`src/rtl/playfield_line_clear.sv`:
```
// Line-clear engine: registers the playfield, detects full rows on a lock event,
// flashes them, then collapses the board one row shift per cycle.
package DisplayPkg;
  localparam int PLAYFIELD_ROWS = 20;
  localparam int PLAYFIELD_COLS = 10;

  typedef enum logic [3:0] {
    BLANK  = 4'd0,
    GHOST  = 4'd1,
    TILE_I = 4'd2,
    TILE_O = 4'd3,
    TILE_T = 4'd4,
    TILE_S = 4'd5,
    TILE_Z = 4'd6,
    TILE_J = 4'd7,
    TILE_L = 4'd8
  } tile_type_t;

  typedef tile_type_t [PLAYFIELD_COLS-1:0] row_t;
  typedef row_t [PLAYFIELD_ROWS-1:0] board_t;

  function automatic row_t blank_row();
    row_t row;
    for (int c = 0; c < PLAYFIELD_COLS; c++) row[c] = BLANK;
    return row;
  endfunction

  function automatic board_t blank_board();
    board_t b;
    for (int r = 0; r < PLAYFIELD_ROWS; r++) b[r] = blank_row();
    return b;
  endfunction

  // GHOST is the drop preview, not a locked tile, so it never completes a row.
  function automatic logic row_full(input row_t row);
    logic full;
    full = 1'b1;
    for (int c = 0; c < PLAYFIELD_COLS; c++)
      if (row[c] == BLANK || row[c] == GHOST) full = 1'b0;
    return full;
  endfunction
endpackage

module playfield_line_clear
  import DisplayPkg::*;
#(
  parameter int FLASH_PERIOD  = 1_250_000,
  parameter int FLASH_TOGGLES = 6
) (
  input  logic       clk,
  input  logic       rst,
  input  logic       start,
  input  board_t     locked_tiles,
  output board_t     tile_type,
  output logic       busy,
  output logic       done,
  output logic [2:0] lines_cleared,
  output logic [2:0] state_dbg
);
  localparam int ROWS  = PLAYFIELD_ROWS;
  localparam int CNT_W = (FLASH_PERIOD > 1) ? $clog2(FLASH_PERIOD) : 1;
  localparam int TOG_W = $clog2(FLASH_TOGGLES + 2);
  localparam int PTR_W = $clog2(ROWS);

  typedef enum logic [2:0] {
    IDLE     = 3'd0,
    SCAN     = 3'd1,
    FLASH    = 3'd2,
    COLLAPSE = 3'd3,
    DONE     = 3'd4
  } state_t;

  state_t           state, state_nxt;
  board_t           board;
  logic [ROWS-1:0]  full_mask, full_now;
  logic [4:0]       full_cnt;
  logic [CNT_W-1:0] flash_cnt;
  logic [TOG_W-1:0] tog_cnt;
  logic             phase;
  logic [PTR_W-1:0] ptr;
  logic             flash_wrap, last_toggle;

  always_comb begin
    full_now = '0;
    full_cnt = '0;
    for (int r = 0; r < ROWS; r++) begin
      full_now[r] = row_full(board[r]);
      full_cnt    = full_cnt + 5'(full_now[r]);
    end
  end

  assign flash_wrap  = (flash_cnt == CNT_W'(FLASH_PERIOD - 1));
  assign last_toggle = (tog_cnt == TOG_W'(FLASH_TOGGLES - 1));

  always_ff @(posedge clk) begin
    if (rst) state <= IDLE;
    else     state <= state_nxt;
  end

  always_comb begin
    state_nxt = state;
    case (state)
      IDLE:     if (start) state_nxt = SCAN;
      SCAN: begin
        if (full_now == '0)          state_nxt = DONE;
        else if (FLASH_TOGGLES == 0) state_nxt = COLLAPSE;
        else                         state_nxt = FLASH;
      end
      FLASH:    if (flash_wrap && last_toggle) state_nxt = COLLAPSE;
      COLLAPSE: if (!full_mask[ptr] && ptr == '0) state_nxt = DONE;
      DONE:     state_nxt = IDLE;
      default:  state_nxt = IDLE;
    endcase
  end

  always_ff @(posedge clk) begin
    if (rst) begin
      board         <= blank_board();
      full_mask     <= '0;
      lines_cleared <= '0;
      flash_cnt     <= '0;
      tog_cnt       <= '0;
      phase         <= 1'b0;
      ptr           <= '0;
    end else begin
      case (state)
        IDLE: board <= locked_tiles;
        SCAN: begin
          full_mask     <= full_now;
          lines_cleared <= full_cnt[2:0];
          ptr           <= PTR_W'(ROWS - 1);
          flash_cnt     <= '0;
          tog_cnt       <= '0;
          phase         <= 1'b0;
        end
        FLASH: begin
          if (flash_wrap) begin
            flash_cnt <= '0;
            tog_cnt   <= tog_cnt + 1'b1;
            phase     <= last_toggle ? 1'b0 : ~phase;
          end else begin
            flash_cnt <= flash_cnt + 1'b1;
          end
        end
        COLLAPSE: begin
          // A full row at ptr is overwritten by the rows above it; ptr stays put
          // so the row that dropped into place is evaluated next cycle.
          if (full_mask[ptr]) begin
            for (int r = 1; r < ROWS; r++) begin
              if (r <= int'(ptr)) begin
                board[r]     <= board[r-1];
                full_mask[r] <= full_mask[r-1];
              end
            end
            board[0]     <= blank_row();
            full_mask[0] <= 1'b0;
          end else if (ptr != '0) begin
            ptr <= ptr - 1'b1;
          end
        end
        default: ;
      endcase
    end
  end

  always_comb begin
    tile_type = board;
    if (state == FLASH && phase)
      for (int r = 0; r < ROWS; r++)
        if (full_mask[r]) tile_type[r] = blank_row();
  end

  assign busy      = (state != IDLE);
  assign done      = (state == DONE);
  assign state_dbg = state;
endmodule

```
`config.mk`:
```
export PLATFORM = asap7
export DESIGN_NAME = playfield_line_clear
export DESIGN_NICKNAME = d
export VERILOG_FILES = /design/src/rtl/playfield_line_clear.sv
export SDC_FILE = /design/constraint.sdc
export NUM_CORES = 2
export LEC_CHECK = 0
export BUFFER_PORTS_ARGS = -buffer_cell BUFx2_ASAP7_75t_R
export CORE_AREA = 1 1 53.8 54
export CORNER = TC
export DETAILED_ROUTE_END_ITERATION = 8
export DIE_AREA = 0 0 54.8 55
export HOLD_SLACK_MARGIN = 5.0
export PLACE_DENSITY_LB_ADDON = 0.2
export RECOVER_POWER = 50
export SETUP_SLACK_MARGIN = 15.0
export SYNTH_ARGS = -nofsm -noshare
export SYNTH_HDL_FRONTEND = slang
export SYNTH_SLANG_ARGS = --single-unit
export TNS_END_PERCENT = 5
```
`constraint.sdc`:
```
# times in ps, capacitances in fF
create_clock -name clk -period 1140 [get_ports clk]
set_input_delay 285 -clock clk [delete_from_list [all_inputs] [get_ports clk]]
set_output_delay 285 -clock clk [all_outputs]
set_load 2 [all_outputs]
```
==> impl_metrics.yaml <==
finish:
  finalNonFillerCells: 7464
  area_delta_synth_final_pct: 18.92
  diodes: 0
  fin_util_pct: 30.68
  multi_input_comb_area_um2: 427.1
  final_nets: 7637
  layout_common_cells: "BUFx2 (1644), NOR2x1 (1291), DFFHQNx1 (856)"
  final_common_cell: "BUFx2"
  regArea_um2: 249.6
  fillers: 13320
  drive_above_1_share_pct: 40.89
job:
  drv_cap: 2
critical_path:
  r2r-start: "state_dbg[2]$_SDFFE_PP0P_"
  r2r_cells: 8
  critical_path_required_ps: 1220
  crit_path_end_kind: "flop"
  critPathArrivalTime_ps: 1045
  startpoint: "state_dbg[2]$_SDFFE_PP0P_"
  crit_type: "reg2reg"
  path_buf_inv: 4
  crit_chain: "INVx1, OR3x4, BUFx2, BUFx2, BUFx2, NAND2x1, OA211x2, AOI211x1"
  crit_cells: 8
  crit_path_max_incr_delay_ps: 234
  reg2reg_to: "board[644]$_SDFFE_PP0P_"
  reg2reg_slack_ps: 175
  start_kind: "flop"
  critical_path.max_fanout: 120
  cp_slowest_cell: "BUFx2"
  path_delay_family: "buffers and inverters"
  cpMostUsedCell: "BUFx2"
  crit_end: "board[644]$_SDFFE_PP0P_"
synthesis:
  synth_ff_type: "DFFHQNx1"
  synth_compound_area_share_pct: 30.18
  synthXorXnorAreaFrac_pct: 0.4898
  syn_area_um2: 720.3
  avgSynthCellArea_um2: 0.1281
  yosys.area.top_type: "DFFHQNx1"
  synth_area_leaders: "DFFHQNx1 (35%), NOR2x1 (16%), OA211x2 (13%)"
  synth-simple-area-share_pct: 28.32
  syn_nets: 6431
  ys_async_sr_fraction_pct: 0
  synthDominantCellAreaShare_pct: 34.65
  synth_comb_area_leader: "compound AO/OA/AOI/OAI gates"
  synthCells: 5622
  seq_area_frac_synth_pct: 34.65
  synth_adder_area_share_pct: 0.2975
  ys_seq_elements: 856
  yosys_warnings: 1
  synth.distinct_cells: 32
timing:
  rsz0062_at_grt: "no"
  finalSetupViolations: 0
  finalSetupTns_ps: 0
  slew_headroom_pct: -188.8
  finClkSkew_ps: 25.51
  worst_slew_pin_slew_ps: 924.3
  max_freq_mhz: 1036
  finalMaxSlewViolations: 1121
  finalCritPeriodShare_pct: 84.67
  post-route-min-period_ps: 965.2
  hold_viol_final: 0
  layout_setup_ws_ps: 174.8
power:
  power.internal_mw: 3.566
  leakage_nw: 684.8
  netSwitchingFraction_pct: 42.99
  seq_power_share_pct: 34.2
  ir_worst_vdd_uv: 2476
  clock_power_share_pct: 15.5
  power_density_mw_per_mm2: 7304
  pwr-share-comb_pct: 50.3
  p_switching_mw: 2.690
  total_power_mw: 6.256
route:
  drt_iter0_drc: 1798
  wl_um: 34980
  wire_per_inst_um: 4.686
  vias: 63780
  dr.pass1.iters: 4
  final_antenna_net_count: 0
  viasPerCell: 8.544
  drc: 0
die:
  rows: 196
  start_util_pct: 25.80
  dieArea_mm2: 0.003014
  dieHeight_um: 55
  die_x_um: 54.80
  ios: 1611
  coreArea_mm2: 0.002792
place:
  dp.cells: 7357
  port_buffers: 1610
  dp_hpwl_um: 28040
  place.gp.congestion: 0.6358
  dpl_worst_slack_ps: 353.0
cts:
  post_cts_resize_count: 0
  ctsHoldBuffers: 0
  clockRootBuffer: "BUFx16f"
  clockBufferDepth: 3
  tritoncts: "done"
  clk_latency_ps: 120
  cts_setup_buffers: 0
  path_clk_slew_ps: 16
  cts_buffers: 54
  h-tree-depth: 2
  clkSinkCount: 856
global_route:
  grt_pass1_wl_um: 45360
  grt_max_degree: 159
  track_usage_pct: 13.14
  grt_pass1_vias: 54270
  overflow: 0
outcome:
  outcome: "finished, violations left"
  violations: "capacitance limit, slew limit"
hold_path:
  holdPathStages: 1
  hold_class: "reg2reg"
## cell usage after synthesis (all sizes together), types with 24 or more instances
cell / instances
NAND2: 815
NOR2: 1291
AND3: 24
INV: 87
OR3: 77
OA211: 784
AOI211: 336
AO21: 465
AO22: 40
AO33: 100
DFFHQN: 856
AND2: 73
BUF: 538
## cell type report
cell class                 count  area share [%]
clock inverter                22          0.4443
timing repair buffer        1688           14.69
sequential                   856           29.14
tap                          590           2.009
inverter                      87          0.4443
multi-input combinational   4141           49.86
clock buffer                  80           3.414
## state kept, by name, summed over array words and instances (netlist names)
register	cells
board	800
flash_cnt	21
full_mask	20
lines_cleared	3
phase	1
ptr	5
state_dbg	3
tog_cnt	3
## worst min path at each step
stage / slack, ps / start / end
after global placement: 58 / tog_cnt[2]$_SDFFE_PP0P_ / tog_cnt[2]$_SDFFE_PP0P_
final: 60 / tog_cnt[2]$_SDFFE_PP0P_ / tog_cnt[2]$_SDFFE_PP0P_
after detailed placement: 58 / tog_cnt[2]$_SDFFE_PP0P_ / tog_cnt[2]$_SDFFE_PP0P_
after floorplan: 55 / tog_cnt[2]$_SDFFE_PP0P_ / tog_cnt[2]$_SDFFE_PP0P_
after CTS: 59 / tog_cnt[2]$_SDFFE_PP0P_ / tog_cnt[2]$_SDFFE_PP0P_
after global routing: 62 / tog_cnt[2]$_SDFFE_PP0P_ / tog_cnt[2]$_SDFFE_PP0P_
## metrics by stage
stage | hold WS, ps | area [µm²]
2_1_floorplan | 55.07 | 720.3
3_3_place_gp | 57.96 | 822.7
3_5_place_dp | 57.60 | 823.2
4_1_cts | 58.95 | 856.2
5_1_grt | 62.17 | 856.6
6_report | 59.79 | 856.6
## power groups by stage
stage | sequential [mW] | clock, mW | combinational, mW
floorplan | 1.99 | 0 | 2.33
global placement | 2.15 | 0 | 3.11
detailed placement | 2.16 | 0 | 3.09
CTS | 2.13 | 0.978 | 3.10
global route | 2.16 | 1.01 | 3.28
finish | 2.14 | 0.971 | 3.15
## metal layers
metal / vias up / track usage, % / routed length, µm
M6: 2 / 0.006070 / 2
M7: - / 0 / 1
M1: 22110 / - / -
M5: 6 / 5.303 / 2422
M4: 1141 / 5.662 / 3864
M2: 35800 / 28.63 / 12990
M3: 4715 / 25.04 / 15700
## logic make-up (layout without fill, tap and decap cells)
| family | after synthesis | count (layout) |
|---|---|---|
| buffers and inverters | 625 | 1877 |
| adder cells (fa/ha/maj) | 13 | 13 |
| flip-flops | 856 | 856 |
| AND/OR/NAND/NOR | 2324 | 2324 |
| XOR/XNOR | 22 | 22 |
| AO/OA/AOI/OAI | 1782 | 1782 |
## worst reg2reg max path, stage by stage (launching register included)
cell and delay, ps:
DFFHQNx1 71, INVx1 30, OR3x4 73, BUFx2 124
BUFx2 248, BUFx2 257, NAND2x1 67, OA211x2 56
AOI211x1 18
Note: power is estimated with default switching activity, not from simulation.
